<file path="src/rtl/clock_alarm_pkg.sv">
// Shared types and field widths for the digital-clock alarm block.
package clock_alarm_pkg;

    localparam int unsigned HR_W    = 5;
    localparam int unsigned MIN_W   = 6;
    localparam int unsigned SEC_W   = 6;
    localparam int unsigned HR_MAX  = 23;
    localparam int unsigned MIN_MAX = 59;

    typedef enum logic [1:0] {
        IDLE    = 2'd0,
        ARMED   = 2'd1,
        RINGING = 2'd2,
        SNOOZE  = 2'd3
    } state_t;

endpackage

</file>
<file path="src/rtl/alarm_timer.sv">
// Tick-driven up-counter shared by the ringing and snooze intervals.
// done_c fires on the tick that completes `limit` counts; the count then wraps to 0.
module alarm_timer #(
    parameter int unsigned CNT_W = 9
) (
    input  logic             clk,
    input  logic             reset,
    input  logic             clear,
    input  logic             en,
    input  logic             tick,
    input  logic [CNT_W-1:0] limit,
    output logic             done_c
);

    logic [CNT_W-1:0] count;
    logic             at_limit_c;

    assign at_limit_c = (count == (limit - CNT_W'(1)));
    assign done_c     = en & tick & ~clear & at_limit_c;

    always_ff @(posedge clk or posedge reset) begin
        if (reset) begin
            count <= '0;
        end else if (clear) begin
            count <= '0;
        end else if (en && tick) begin
            count <= at_limit_c ? '0 : count + CNT_W'(1);
        end
    end

endmodule

</file>
<file path="src/rtl/alarm_ctrl.sv">
// Alarm controller: stores the alarm time, detects the match edge and sequences
// disarmed/armed/ringing/snoozing. Define ALARM_SNOOZE_EN to build the snooze path.
module alarm_ctrl
    import clock_alarm_pkg::*;
#(
    parameter int unsigned RING_SECS   = 60,
    parameter int unsigned SNOOZE_SECS = 300,
    parameter int unsigned MAX_SNOOZE  = 3,
    parameter int unsigned CNT_W       = 9
) (
    input  logic             clk,
    input  logic             reset,
    input  logic             tick_1hz,
    input  logic [HR_W-1:0]  cur_hr,
    input  logic [MIN_W-1:0] cur_min,
    input  logic [SEC_W-1:0] cur_sec,
    input  logic             arm,
    input  logic             set_alarm,
    input  logic [HR_W-1:0]  set_hr,
    input  logic [MIN_W-1:0] set_min,
    input  logic             snooze_btn,
    input  logic             stop_btn,
    output logic [HR_W-1:0]  alarm_hr,
    output logic [MIN_W-1:0] alarm_min,
    output logic             ringing,
    output logic             buzzer,
    output logic             snoozing,
    output logic             set_err
);

    state_t           state;
    logic             match_c;
    logic             match_q;
    logic             trigger_c;
    logic             load_ok_c;
    logic             snooze_ok_c;
    logic             timer_clear_c;
    logic             timer_en_c;
    logic [CNT_W-1:0] timer_limit_c;
    logic             timer_done_c;

    assign match_c   = (cur_hr == alarm_hr) & (cur_min == alarm_min) & (cur_sec == '0);
    assign trigger_c = match_c & ~match_q;
    assign load_ok_c = set_alarm & (set_hr <= HR_W'(HR_MAX)) & (set_min <= MIN_W'(MIN_MAX));

`ifdef ALARM_SNOOZE_EN
    localparam int unsigned SC_W = $clog2(MAX_SNOOZE + 1);

    logic [SC_W-1:0] snooze_cnt;
    logic            snooze_cnt_clr_c;

    assign snooze_ok_c = (state == RINGING) & snooze_btn & ~stop_btn
                       & (snooze_cnt < SC_W'(MAX_SNOOZE));

    // Cleared whenever the alarm event ends (back to ARMED or IDLE).
    assign snooze_cnt_clr_c = ~arm | load_ok_c
                            | (((state == RINGING) | (state == SNOOZE)) & stop_btn)
                            | ((state == RINGING) & timer_done_c & ~snooze_ok_c);

    always_ff @(posedge clk or posedge reset) begin
        if (reset) begin
            snooze_cnt <= '0;
        end else if (snooze_cnt_clr_c) begin
            snooze_cnt <= '0;
        end else if (snooze_ok_c) begin
            snooze_cnt <= snooze_cnt + SC_W'(1);
        end
    end
`else
    logic unused_snooze_c;

    assign snooze_ok_c     = 1'b0;
    assign unused_snooze_c = snooze_btn & (MAX_SNOOZE != 0);
`endif

    // Timer restarts on every state change and idles outside RINGING/SNOOZE.
    always_comb begin
        timer_clear_c = ~arm | load_ok_c | stop_btn | snooze_ok_c
                      | (state == IDLE) | (state == ARMED);
        timer_en_c    = (state == RINGING) | (state == SNOOZE);
        timer_limit_c = (state == SNOOZE) ? CNT_W'(SNOOZE_SECS) : CNT_W'(RING_SECS);
    end

    alarm_timer #(
        .CNT_W (CNT_W)
    ) u_timer (
        .clk    (clk),
        .reset  (reset),
        .clear  (timer_clear_c),
        .en     (timer_en_c),
        .tick   (tick_1hz),
        .limit  (timer_limit_c),
        .done_c (timer_done_c)
    );

    always_ff @(posedge clk or posedge reset) begin
        if (reset) begin
            state     <= IDLE;
            alarm_hr  <= '0;
            alarm_min <= '0;
            ringing   <= 1'b0;
            buzzer    <= 1'b0;
            snoozing  <= 1'b0;
            set_err   <= 1'b0;
            match_q   <= 1'b0;
        end else begin
            match_q <= match_c;
            set_err <= set_alarm & ~load_ok_c;

            // Alarm time loads even while disarmed so it can be set before arming.
            if (load_ok_c) begin
                alarm_hr  <= set_hr;
                alarm_min <= set_min;
            end

            if (!arm) begin
                state    <= IDLE;
                ringing  <= 1'b0;
                buzzer   <= 1'b0;
                snoozing <= 1'b0;
            end else if (load_ok_c) begin
                state    <= ARMED;
                ringing  <= 1'b0;
                buzzer   <= 1'b0;
                snoozing <= 1'b0;
            end else begin
                case (state)
                    IDLE: begin
                        state <= ARMED;
                    end
                    ARMED: begin
                        if (trigger_c) begin
                            state   <= RINGING;
                            ringing <= 1'b1;
                            buzzer  <= 1'b1;
                        end
                    end
                    RINGING: begin
                        if (stop_btn) begin
                            state   <= ARMED;
                            ringing <= 1'b0;
                            buzzer  <= 1'b0;
                        end else if (snooze_ok_c) begin
                            state    <= SNOOZE;
                            ringing  <= 1'b0;
                            buzzer   <= 1'b0;
                            snoozing <= 1'b1;
                        end else if (timer_done_c) begin
                            state   <= ARMED;
                            ringing <= 1'b0;
                            buzzer  <= 1'b0;
                        end else if (tick_1hz) begin
                            buzzer <= ~buzzer;
                        end
                    end
`ifdef ALARM_SNOOZE_EN
                    SNOOZE: begin
                        if (stop_btn) begin
                            state    <= ARMED;
                            snoozing <= 1'b0;
                        end else if (timer_done_c) begin
                            state    <= RINGING;
                            ringing  <= 1'b1;
                            buzzer   <= 1'b1;
                            snoozing <= 1'b0;
                        end
                    end
`endif
                    default: begin
                        state    <= IDLE;
                        ringing  <= 1'b0;
                        buzzer   <= 1'b0;
                        snoozing <= 1'b0;
                    end
                endcase
            end
        end
    end

endmodule

</file>
<file path="config.mk">
export PLATFORM = ihp-sg13g2
export DESIGN_NAME = alarm_ctrl
export DESIGN_NICKNAME = d
export VERILOG_FILES = /design/src/rtl/clock_alarm_pkg.sv /design/src/rtl/alarm_timer.sv /design/src/rtl/alarm_ctrl.sv
export SDC_FILE = /design/constraint.sdc
export NUM_CORES = 1
export LEC_CHECK = 0
export BUFFER_PORTS_ARGS = -buffer_cell sg13g2_buf_1
export CAP_MARGIN = 20
export CORE_MARGIN = 22
export CORE_UTILIZATION = 40
export CTS_BUF_LIST = sg13g2_buf_4 sg13g2_buf_8
export DETAILED_ROUTE_END_ITERATION = 7
export PLACE_DENSITY_LB_ADDON = 0.3
export RECOVER_POWER = 50
export SLEW_MARGIN = 20
export SYNTH_ARGS = -nofsm -noshare
export SYNTH_HDL_FRONTEND = slang
export SYNTH_SLANG_ARGS = --single-unit
</file>
<file path="constraint.sdc">
create_clock -name clk -period 1.5 [get_ports clk]
set_input_delay 0.375 -clock clk [delete_from_list [all_inputs] [get_ports clk]]
set_output_delay 0.375 -clock clk [all_outputs]
set_load 0.005 [all_outputs]
</file>
Word-level counts from Yosys, hierarchy flattened
Index checks and enable logic that the tools add are counted.
- register bits after elaboration: 27
- input bits: 35
- output and inout bits: 15
- logic and storage cells: 76
- $add $sub $neg: 2
- $lt $le $gt $ge: 2
- equal/unequal tests: 11
- mux-type cells: 25
- bitwise operators: 19
- reduce and logical (&&, ||, !) cells: 8
- operators by type and width (cell ; number):
    two-way mux 9 bit ; 4
    two-way mux 1 bit ; 13
    two-way mux 2 bit ; 5
    adder 9 x 1 -> 9 bit, second input constant ; 1
    bitwise AND 1 bit ; 9
    equality test 9 bit ; 1
    subtractor 9 x 1 -> 9 bit, second input constant ; 1
    equality test 6 bit ; 1
    <= comparator 6 bit, second input constant ; 1
    zero test 6 bit ; 1
    != test 6 bit, second input constant ; 1
    one-hot mux 1 bit (3 select lines) ; 2
    one-hot mux 2 bit (3 select lines) ; 1
    AND reduction 3 bit ; 2
    equality test 5 bit ; 1
    <= comparator 5 bit, second input constant ; 1
    != test 5 bit, second input constant ; 1
    NOT 1 bit ; 5
    OR 1 bit ; 5
    equality test 2 bit, second input constant ; 2
    != test 4 bit, second input constant ; 1
    != test 3 x 2 -> 1 bit, second input constant ; 1
    != test 3 bit, second input constant ; 1
    OR reduction 3 bit ; 1
    other kinds (5) ; 5

Longest topological paths before layout
Gate-level depths: netlist of run 1.
- depth in word-level cells: 15
- gate-level depth with buffers: 7
- mapped depth without buffers: 5

Modules after synthesis
Synthesis of run 1 repeated with hierarchy kept, for this count alone.
- cell total of the unflattened synthesis: 181
- area total of the unflattened synthesis: 2901.2 um^2
- by module, submodules not included (module ; instances ; cells each ; area an instance (um^2) ; sequential area each (um^2)):
    alarm_ctrl ; 1 ; 85 ; 1614.8 ; 832.8
    alarm_timer ; 1 ; 96 ; 1286.4 ; 440.9

Worst setup path after synthesis of run 1
OpenSTA, ideal clock, no wires.
- path kind: in2reg
- start point: in set_min[5]
- end point: reg buzzer
- arrival time: 1.111 ns
- data required time: 1.372 ns
- path slack: 0.261 ns
- stages on the path: 7
- path buffers: 2
- path through: nand4_1 > and3_1 > buf_4 > or3_1 > buf_4 > or4_1 > o21ai_1
- longest elaborated chain between the ends: 14
- elaborated cells between the ends (all ways): 18
- those cells by class: order compare: 1; eq/ne: 3; mux: 5; bitwise: 8; reduce/logical: 1
- ends and longest elaborated chain (what ; line ; source):
    start, declared ; alarm_ctrl.sv:20 ; input logic [MIN_W-1:0] set_min,
    <= comparator 6 bit (*) ; alarm_ctrl.sv:44 ; assign load_ok_c = set_alarm & (set_hr <= HR_W'(HR_MAX)) & (set_min <= MIN_W'(MIN_MAX));
    bitwise AND 1 bit (*) ; alarm_ctrl.sv:44 ;
    OR 1 bit (2 in series) ; alarm_ctrl.sv:78 ; timer_clear_c = ~arm | load_ok_c | stop_btn | snooze_ok_c
    OR 1 bit (2 in series) ; alarm_ctrl.sv:79 ; | (state == IDLE) | (state == ARMED);
    NOT 1 bit ; alarm_timer.sv:19 ; assign done_c = en & tick & ~clear & at_limit_c;
    bitwise AND 1 bit (2 in series) ; alarm_timer.sv:19 ;
    two-way mux 1 bit ; alarm_ctrl.sv:148 ; end else if (timer_done_c) begin
    two-way mux 1 bit ; alarm_ctrl.sv:139 ; if (stop_btn) begin
    one-hot mux 1 bit (3 select lines) ; alarm_ctrl.sv:127 ; case (state)
    two-way mux 1 bit ; alarm_ctrl.sv:121 ; end else if (load_ok_c) begin
    two-way mux 1 bit ; alarm_ctrl.sv:116 ; if (!arm) begin
    end signal, assigned ; alarm_ctrl.sv:153 ; buzzer <= ~buzzer;
    end, declared ; alarm_ctrl.sv:26 ; output logic buzzer,
Every way passes the cells marked *; elsewhere a longest branch is shown, timed or not.
A chain may end at the register's enable or synchronous reset.

Worst setup path in the final report of run 1
- start point: in set_min[5]
- end point: reg u_timer.count[8]
- longest elaborated chain between the ends: 7
- elaborated cells between the ends (all ways): 8
- those cells by class: order compare: 1; mux: 1; bitwise: 5; reduce/logical: 1
- ends and longest elaborated chain (what ; line ; source):
    <= comparator 6 bit (*) ; alarm_ctrl.sv:44 ;
    bitwise AND 1 bit (*) ; alarm_ctrl.sv:44 ;
    OR 1 bit (*) (2 in series) ; alarm_ctrl.sv:78 ;
    OR 1 bit (*) (2 in series) ; alarm_ctrl.sv:79 ;
    two-way mux 9 bit / nonzero test 2 bit (equally long branches) ; -- ;
    end signal, assigned ; alarm_timer.sv:27 ; count <= at_limit_c ? '0 : count + CNT_W'(1);
    end, declared ; alarm_timer.sv:15 ; logic [CNT_W-1:0] count;
Marked as above.

==> results of run 1 <==
critical path: stages:
cell and delay (ps):
buf_1 60, nand4_1 140, and3_1 150, or3_1 220
or2_1 190, nor2_1 80
cell usage in the layout, fill, tap and decap left out, drive strengths merged, types with 3 or more instances in the layout:
cell,count
buf,58
or3,3
xnor2,14
nand4,5
nor3,3
xor2,7
nand2b,3
nor4,3
mux2,10
nand2,11
nor2,11
nand3,5
inv,10
o21ai,3
dfrbpq,26
and2,3
a22oi,3
registers in the layout, indices dropped and copies added, names as in the netlist:
register	count
alarm_min	6
state	2
ringing	1
u_timer.count	9
alarm_hr	5
set_err	1
match_q	1
buzzer	1
worst max-delay path by stage:
| stage | startpoint | to | slack [ps] | cells past startpoint |
|---|---|---|---|---|
| floorplan | set_min[5] | buzzer$_DFFE_PP0P_ | 260 | 7 |
| global placement | set_min[5] | u_timer.count[8]$_DFFE_PP0P_ | 150 | 6 |
| detailed placement | set_min[5] | u_timer.count[8]$_DFFE_PP0P_ | 130 | 6 |
| CTS | set_min[5] | u_timer.count[8]$_DFFE_PP0P_ | 340 | 6 |
| global route | set_min[5] | u_timer.count[8]$_DFFE_PP0P_ | 250 | 6 |
| finish | set_min[5] | u_timer.count[8]$_DFFE_PP0P_ | 350 | 6 |
kinds of logic after synthesis:
family / Yosys count / synth area share, %
AND/OR/NAND/NOR: 54 / 20.8
flip-flops: 26 / 52.5
XOR/XNOR: 21 / 12.6
buffers and inverters: 12 / 3.59
multiplexers: 10 / 7.47
AO/OA/AOI/OAI: 7 / 2.84
other: 1 / 0.299
power by group through the flow:
stage / registers [mW] / logic, mW / clock network, mW
3_3_place_gp: 1.01 / 0.139 / 0
6_report: 1.00 / 0.139 / 0.271
5_1_grt: 1.01 / 0.158 / 0.304
4_1_cts: 1.00 / 0.143 / 0.283
3_5_place_dp: 1.01 / 0.143 / 0
2_1_floorplan: 1.01 / 0.0774 / 0
metrics by stage:
step | setup WS, ps | hold slack [ps] | cell area [um2]
floorplan | 261 | 271 | 2430
global placement | 152 | 278 | 2770
detailed placement | 125 | 283 | 2770
CTS | 336 | 297 | 2860
global route | 251 | 320 | 2850
finish | 350 | 291 | 2850
cell type report:
| class | count | area [um2] | area share (%) |
|---|---|---|---|
| tie cells | 1 | 7.26 | 0.254 |
| clock inverters | 2 | 10.9 | 0.381 |
| clock buffers | 5 | 72.6 | 2.54 |
| flip-flops and latches | 26 | 1270 | 44.6 |
| repair buffers | 53 | 386 | 13.5 |
| multi-input cells | 92 | 1060 | 37.1 |
| inverters | 8 | 43.5 | 1.53 |
routing by layer:
metal	track usage (%)	up-vias	wire length (um)
Metal5	0	-	0
Metal4	0	0	58
Metal3	8.19	12	2160
Metal2	11.9	448	2510
Metal1	-	574	-
==> results by group, run 1 <==
Synthesis
  – Most common cell in the netlist: dfrbpq_1
  – Syn_area_per_cell: around 19 um2
  – Synth Instances: ~130
  – Yosys cell types: 25
  – Sequential cell area fraction in the yosys report: between 50% and 60%
  – Synth Flop Type: dfrbpq_1
  – Ys Warns: 1
  – Register bit total from synthesis: 26
  – Area share of the largest cell type after synthesis: a little over half
  – Syn Nets: ~170
  – Area contributors post-synth: dfrbpq_1 52%, xnor2_1 8.4%, mux2_1 7.5%
  – Post-synth top cells: 26 x dfrbpq_1, 14 x xnor2_1, 11 x nand2_1, 11 x nor2_1, 10 x mux2_1
  – Mapped cell area: about 2400 um2
  – Dominant cell type by area after synthesis: dfrbpq_1

Placement
  – GP Congestion: slightly below 0.6
  – Cells after DPL: 180
  – Port bufs: 47
  – Post-DP HPWL: 4000 um

Critical path
  – Critical Path RT: between 1500 and 2000 ps
  – Worst r2r dst: u_timer.count[8]$_DFFE_PP0P_
  – Worst path arrival time: approximately 1200 ps
  – Worst Path Max Fanout: 7
  – Critical path class: in -> reg
  – Nature of the critical path startpoint: input pin
  – R2r worst-path depth: 5
  – Worst reg2reg path startpoint: u_timer.count[0]$_DFFE_PP0P_
  – FF-to-FF setup slack: around 380 ps
  – Worst setup EP type: register

CTS
  – CTS tree: done
  – Cts hold-fix bufs: 0
  – Skew-Pair Late Insertion Delay: ~190 ps
  – CTS buffer count: 5
  – CTS Sinks: 26
  – Reg clk slew, reported paths: roughly 50 ps
  – Postcts setup bufs: 0
  – CTS resizes: 0
  – Bufs on Longest Clock Path: 2
  – H-tree levels: 2
  – Clock Root Buffer: buf_4

Pwr
  – Total power: approximately 1.4 mW
  – Worst vdd ir: approximately 0.005 V
  – Comb pwr share: roughly a tenth
  – Cell area power density: roughly 500 nW/um2
  – Psw: 230 uW
  – Switching fraction of total power: 16.3%
  – Seq pwr share: between 70% and 80%
  – Leakage: 196 nW
  – Clk pwr share: between 10% and 20%
  – Internal: about 1.2 mW

Run status
  – Outcome: finished clean

Die
  – Die Y: between 100 and 150 um
  – Initial Util: 41.3%
  – Die ar.: approximately 15,000 um2
  – Row count: 20
  – Die W: 122 um
  – IO Pins: 50
  – Total core area: 5880 um2
  – Tapcells: 0

STA
  – Post-route minimum period: 1150 ps
  – Final setup violation count: 0
  – Final hold vios: 0
  – RSZ-0062 raised after global routing: false
  – Clk_skew: about 5.5 ps
  – Max-slew violations: 0
  – Max Fclk: a little under 900 MHz
  – Slew @ Worst Pin: around 210 ps
  – Slew HR: about 90%
  – Setup_tns: 0 ps
  – Final worst path period share: approximately three quarters
  – Max-fanout violation count: 0

Layout
  – Post-route insts no fill: approximately 190
  – ANT cells: 0
  – Fill cell count: about 370
  – Layout cell share with drive strength beyond 1: under 10%
  – Area grow syn2layout: 17.6%
  – Final design utilization: 48.5%
  – NumNets Final: around 220

Detailed routing
  – Detailed Route WL: approximately 4700 um
  – Initial DRC Count: 53
  – Drt pass-1 iters: 4
  – Final ANT Viol Nets: 0
  – Avg WL per Cell: roughly 25 um
  – Drc violations: 0
  – Via count: just over 1,000
  – Drt via density: 5.53

Run
  – MaxCap Viol Count: 0

Hold path
  – Endpoint, Worst Hold: ringing$_DFFE_PP0P_
  – Worst min path class: reg -> reg
  – HP Start: ringing$_DFFE_PP0P_
  – Hold path cells: 2

GRT
  – Total GRT Usage: 4.91%
  – Initial antenna violation count: 0
  – Vias in the first global route: between 1,000 and 1,500
  – Global-route wire length before repair: approximately 7700 um
  – Pin count of the biggest net entering global routing: 9
  – Overflow left after global routing: 0
Note: power is estimated with default switching activity, not from simulation.
==> inputs of run 2 (changes only) <==
clock period = 1 ns   (was 1.5 ns; I/O delays follow)
==> results by group, run 2 (synthesized netlist as in run 1, its figures left out) <==
Die
  – Tapcells: 0
  – Total core area: ~5900 um2
  – Die ar.: approximately 15,000 um2
  – Initial Util: between 40% and 50%
  – Die Y: approximately 120 um
  – Die W: around 120 um
  – IO Pins: 50
  – Row count: 20

Layout
  – Largest regs: u_timer.count: 9 flops, alarm_min: 6 flops, alarm_hr: 5 flops
  – ANT cells: 0
  – Most frequent cells in the layout: 93 x buf_1, 20 x dfrbpq_1, 14 x xnor2_1
  – Layout cell share with drive strength beyond 1: a little under an eighth
  – Area grow syn2layout: 35.4%
  – Fill cell count: approximately 330
  – Commonest non-fill, non-tap cell in the layout: buf_1
  – Reg with most FFs: u_timer.count
  – Max reg flops: 9
  – NumNets Final: 270

Critical path
  – Worst Path Max Fanout: 3
  – FF-to-FF setup slack: -7 ps
  – Worst path arrival time: between 1000 and 1500 ps
  – Nature of the critical path startpoint: register
  – Critical path class: reg -> reg
  – Worst setup EP type: register
  – Critical Path RT: 1080 ps
  – Worst reg2reg path startpoint: alarm_hr[0]$_DFFE_PP0P_
  – R2r worst-path depth: 6
  – Worst r2r dst: state[0]$_DFFE_PP0P_

STA
  – Final hold vios: 0
  – Slew @ Worst Pin: 206 ps
  – Max Fclk: around 1000 MHz
  – Final setup violation count: 2
  – Slew HR: approximately nine tenths
  – Max-slew violations: 0
  – RSZ-0062 raised after global routing: true
  – Post-route minimum period: a little over 1000 ps
  – Clk_skew: ~5.4 ps
  – Max-fanout violation count: 0
  – Final worst path period share: 101%
  – Setup ws final: -6.54 ps

Hold path
  – Hold path cells: 2
  – Endpoint, Worst Hold: alarm_hr[1]$_DFFE_PP0P_
  – HP Start: set_hr[1]
  – Worst min path class: in -> reg

Placement
  – Post-DP HPWL: 4560 um
  – Port bufs: between 40 and 50
  – Place WS: -235 ps
  – GP Congestion: ~0.58

CTS
  – CTS Sinks: 26
  – Skew-Pair Late Insertion Delay: about 200 ps
  – Reg clk slew, reported paths: about 50 ps
  – H-tree levels: 2
  – Cts hold-fix bufs: 0
  – Bufs on Longest Clock Path: 2
  – Clock Root Buffer: buf_4
  – CTS buffer count: 5
  – CTS tree: done

Detailed routing
  – Final ANT Viol Nets: 0
  – Drt via density: 5.08
  – Drt pass-1 iters: 4
  – Drc violations: 0
  – Initial DRC Count: 79
  – Detailed Route WL: 5430 um
  – Avg WL per Cell: 23.1 um
  – Via count: ~1,200

Run status
  – Outcome: finished, violations left
  – Failing checks: negative setup slack

GRT
  – Initial antenna violation count: 0
  – Global-route wire length before repair: slightly above 8000 um
  – Vias in the first global route: about 1,200
  – Pin count of the biggest net entering global routing: 9
  – Overflow left after global routing: 0
  – Total GRT Usage: roughly 5.2%

Pwr
  – Cell area power density: between 600 and 700 nW/um2
  – Worst vdd ir: between 0.007 and 0.008 V
  – Leakage: around 180 nW
  – Total power: 2.18 mW

Run
  – MaxCap Viol Count: 0
## run 2: cell count changes in the layout (fill, tap and decap cells not counted), moves of 2 or more
cell,delta
buf_1,+41
buf_2,+5
buf_8,+2
dfrbpq_1,-6
dfrbpq_2,+6
nor2_1,-5
nor2_2,+5
## run 2: what timing repair did
action	in CTS	in global routing
setup buffers	4	4
gates resized for setup	4	18
pin swaps	8	11
setup endpoints to repair	5	12
## run 2: worst max-delay path by stage
stage | from | to | slack, ps
floorplan | set_min[5] | buzzer$_DFFE_PP0P_ | -100
global placement | cur_hr[2] | ringing$_DFFE_PP0P_ | -160
detailed placement | cur_hr[0] | ringing$_DFFE_PP0P_ | -230
CTS | alarm_hr[3]$_DFFE_PP0P_ | state[0]$_DFFE_PP0P_ | -20
global route | alarm_hr[0]$_DFFE_PP0P_ | state[0]$_DFFE_PP0P_ | -90
finish | alarm_hr[0]$_DFFE_PP0P_ | state[0]$_DFFE_PP0P_ | -7
## run 2: critical path, stage by stage, from the launching register on
cell and delay (ps):
dfrbpq_2 200, xnor2_1 90, nand4_1 180, nor4_2 140
buf_2 130, and2_1 100, o21ai_1 60
## run 2: final cells by class
class,instances,area (um2),share of cell area [%]
flip-flops and latches,26,1280,39.1
repair buffers,101,777,23.6
clock inverters,2,10.9,0.331
tie cells,1,7.26,0.221
clock buffers,5,72.6,2.21
inverters,8,43.5,1.33
multi-input cells,92,1090,33.2
## run 2: per-layer routing
metal   vias to the layer above  GRT usage [%]  part of all wire, %  routed length [um]
Metal1                      671              -                    -                   -
Metal2                      498           13.4                   54                2950
Metal5                        -              0                    0                   0
Metal4                        0              0                  2.1                 115
Metal3                       25           8.19                   44                2360
## run 2: power breakdown
part | switching, mW | internal (mW)
Combinational | 0.120 | 0.149
Clock | 0.226 | 0.191
Sequential | 0.0242 | 1.47
Total | 0.371 | 1.81
## run 2: stage by stage
step	setup TNS (ps)	util (%)	std cells	instance area, um2	hold WS, ps
3_5_place_dp	-2940	52.2	220	3070	326
5_1_grt	-430	55.9	235	3290	221
2_1_floorplan	-492	-	131	2430	271
6_report	-7.29	55.9	235	3290	239
4_1_cts	-45.1	54.2	231	3190	231
3_3_place_gp	-1780	52.2	220	3070	280
==> inputs of run 3 (changes only) <==
CTS_BUF_LIST = sg13g2_buf_4 sg13g2_buf_8 sg13g2_buf_16   (was sg13g2_buf_4 sg13g2_buf_8)
SYNTH_HIERARCHICAL = 1   (was not set)
==> results by group, run 3 <==
Die
  – IO Pins: 50
  – Die ar.: 16,700 um2
  – Initial Util: about two fifths
  – Row count: 22
  – Die Y: about 130 um
  – Tapcells: 0
  – Total core area: 7070 um2
  – Die W: around 130 um

Run status
  – Failing checks: negative setup slack
  – Outcome: finished, violations left

Critical path
  – Crit path from: state[0]$_DFFE_PP0P_
  – FF-to-FF setup slack: -370 ps
  – Nature of the critical path startpoint: register
  – Critical path class: reg -> reg
  – Worst Path Max Fanout: 2
  – Critical Path RT: 1060 ps
  – Worst path arrival time: roughly 1400 ps
  – Worst reg2reg path startpoint: state[0]$_DFFE_PP0P_
  – Critical-path cell list: nand2_2, inv_2, xnor2_1, nand3_1, a21oi_1, or2_1, o21ai_1, nor3_2, nor2_2, buf_1, nand3b_1, a221oi_1
  – R2r worst-path depth: 12
  – Crit-path slowest cell: dfrbpq_2
  – Critical path's largest stage delay: around 190 ps
  – Crit path capture: buzzer$_DFFE_PP0P_
  – Worst setup EP type: register
  – Worst r2r dst: buzzer$_DFFE_PP0P_

CTS
  – Reg clk slew, reported paths: 50 ps
  – Skew-Pair Late Insertion Delay: 200 ps
  – Cts hold-fix bufs: 0
  – Bufs on Longest Clock Path: 2
  – CTS buffer count: 5
  – H-tree levels: 2
  – CTS tree: done
  – Clock Root Buffer: buf_4
  – CTS Sinks: 26

STA
  – Max Fclk: ~730 MHz
  – Max-fanout violation count: 0
  – Final worst path period share: 137%
  – Slew HR: 91.8%
  – Setup ws final: -371 ps
  – Final hold vios: 0
  – Slew @ Worst Pin: 205 ps
  – Hold Slack: ~240 ps
  – RSZ-0062 raised after global routing: true
  – Clk_skew: between 4 and 5 ps
  – Setup_tns: -4180 ps
  – Final setup violation count: 13
  – Post-route minimum period: 1370 ps
  – Max-slew violations: 0

Synthesis
  – Synth Instances: between 150 and 200
  – Area contributors post-synth: dfrbpq_1 44%, xor2_1 7.5%, mux2_1 6.3%
  – Yosys cell types: 30
  – Post-synth top cells: 26 x dfrbpq_1, 18 x nor2_1, 17 x nand2_1
  – Register bit total from synthesis: 26
  – Mapped cell area: 2900 um2
  – Area share of the largest cell type after synthesis: a little over two fifths
  – Dominant cell type by area after synthesis: dfrbpq_1
  – Ys Warns: 4
  – Sequential cell area fraction in the yosys report: 43.9%
  – Syn_area_per_cell: 16.0 um2
  – Synth Flop Type: dfrbpq_1
  – Most common cell in the netlist: dfrbpq_1

Hold path
  – Worst min path class: in -> reg

Pwr
  – Cell area power density: roughly 550 nW/um2
  – Total power: between 2 and 2.5 mW
  – Worst vdd ir: 0.00731 V
  – Leakage: between 200 and 250 nW

Detailed routing
  – Initial DRC Count: 58
  – Avg WL per Cell: around 18 um
  – Final ANT Viol Nets: 0
  – Via count: 1,489
  – Drt via density: 4.64
  – Drc violations: 0
  – Drt pass-1 iters: 4
  – Detailed Route WL: about 5700 um

Layout
  – Layout cell share with drive strength beyond 1: 8.41%
  – Max reg flops: 9
  – Area grow syn2layout: 38.6%
  – Reg with most FFs: u_timer/count
  – Most frequent cells in the layout: 101 x buf_1, 22 x dfrbpq_1, 20 x tielo
  – Fill cell count: 425
  – Largest regs: u_timer/count: 9 flops, alarm_min: 6 flops, alarm_hr: 5 flops
  – Commonest non-fill, non-tap cell in the layout: buf_1
  – ANT cells: 0
  – NumNets Final: 355

GRT
  – Vias in the first global route: around 1,600
  – Pin count of the biggest net entering global routing: 9
  – Global-route wire length before repair: 9200 um
  – Initial antenna violation count: 0
  – Overflow left after global routing: 0
  – Total GRT Usage: 5.06%

Placement
  – Place WS: -358 ps
  – Port bufs: between 40 and 50
  – GP Congestion: approximately 0.54
  – Post-DP HPWL: ~4800 um

Run
  – MaxCap Viol Count: 0
==> run 3: cell type report <==
cell class,instances,area (um2),area share (%)
timing repair buffer,108,822,20.4
inverter,12,67.1,1.67
sequential,26,1280,31.8
multi-input combinational,138,1550,38.6
clock inverter,3,16.3,0.406
tie,29,210,5.23
clock buffer,5,72.6,1.80
==> run 3: worst min-delay path by stage <==
stage	startpoint	end	slack (ps)	depth (start not counted)
2_1_floorplan	ringing$_DFFE_PP0P_	ringing$_DFFE_PP0P_	280	2
3_3_place_gp	ringing$_DFFE_PP0P_	ringing$_DFFE_PP0P_	300	2
3_5_place_dp	ringing$_DFFE_PP0P_	ringing$_DFFE_PP0P_	290	2
4_1_cts	set_min[1]	alarm_min[1]$_DFFE_PP0P_	230	2
5_1_grt	set_hr[0]	alarm_hr[0]$_DFFE_PP0P_	230	2
6_report	set_min[1]	alarm_min[1]$_DFFE_PP0P_	240	2
==> run 3: metal layers <==
| metal | vias up | track usage (%) | routed length, um |
|---|---|---|---|
| Metal1 | 902 | - | - |
| Metal2 | 581 | 12.7 | 3280 |
| Metal3 | 6 | 8.15 | 2410 |
| Metal4 | 0 | 0 | 15 |
| Metal5 | - | 0 | 0 |
==> run 3: through the flow <==
stage | std cells | util [%] | area, um2
finish | 321 | 56.9 | 4020
global route | 321 | 56.9 | 4020
CTS | 320 | 56.6 | 4000
detailed placement | 308 | 54.5 | 3850
global placement | 308 | 54.5 | 3850
floorplan | 208 | - | 3110
==> run 3: logic make-up (layout without fill, tap and decap cells) <==
| logic type | Yosys count | in the layout | synth area share, % |
|---|---|---|---|
| muxes | 10 | 10 | 6.25 |
| DFF | 26 | 26 | 43.9 |
| xor gates and xnor gates | 23 | 23 | 11.5 |
| other | 2 | 29 | 0.500 |
| buffers and inverters | 15 | 128 | 3.13 |
| AOI/OAI and AO/OA | 20 | 20 | 7.13 |
| and+or+nand+nor | 85 | 85 | 27.6 |
==> run 3: power by group <==
part	internal, mW	total, mW	switching [mW]
sequential	1.47	1.50	0.0270
combinational	0.155	0.287	0.132
clock	0.194	0.418	0.224
==> run 3: worst max-delay path: cells and delay by family (launching register included) <==
kind	cells	cell delay, ps
and+or+nand+nor	6	460
AOI/OAI and AO/OA	3	370
DFF	1	190
buffers and inverters	2	120
xor gates and xnor gates	1	90
==> run 3: repair_timing <==
action | in CTS | in global routing
endpoints found under the hold margin | 0 | 0
setup buffers | 4 | 2
pin swaps | 14 | 4
gates resized for setup | 8 | 6
endpoints found under the setup margin | 21 | 21
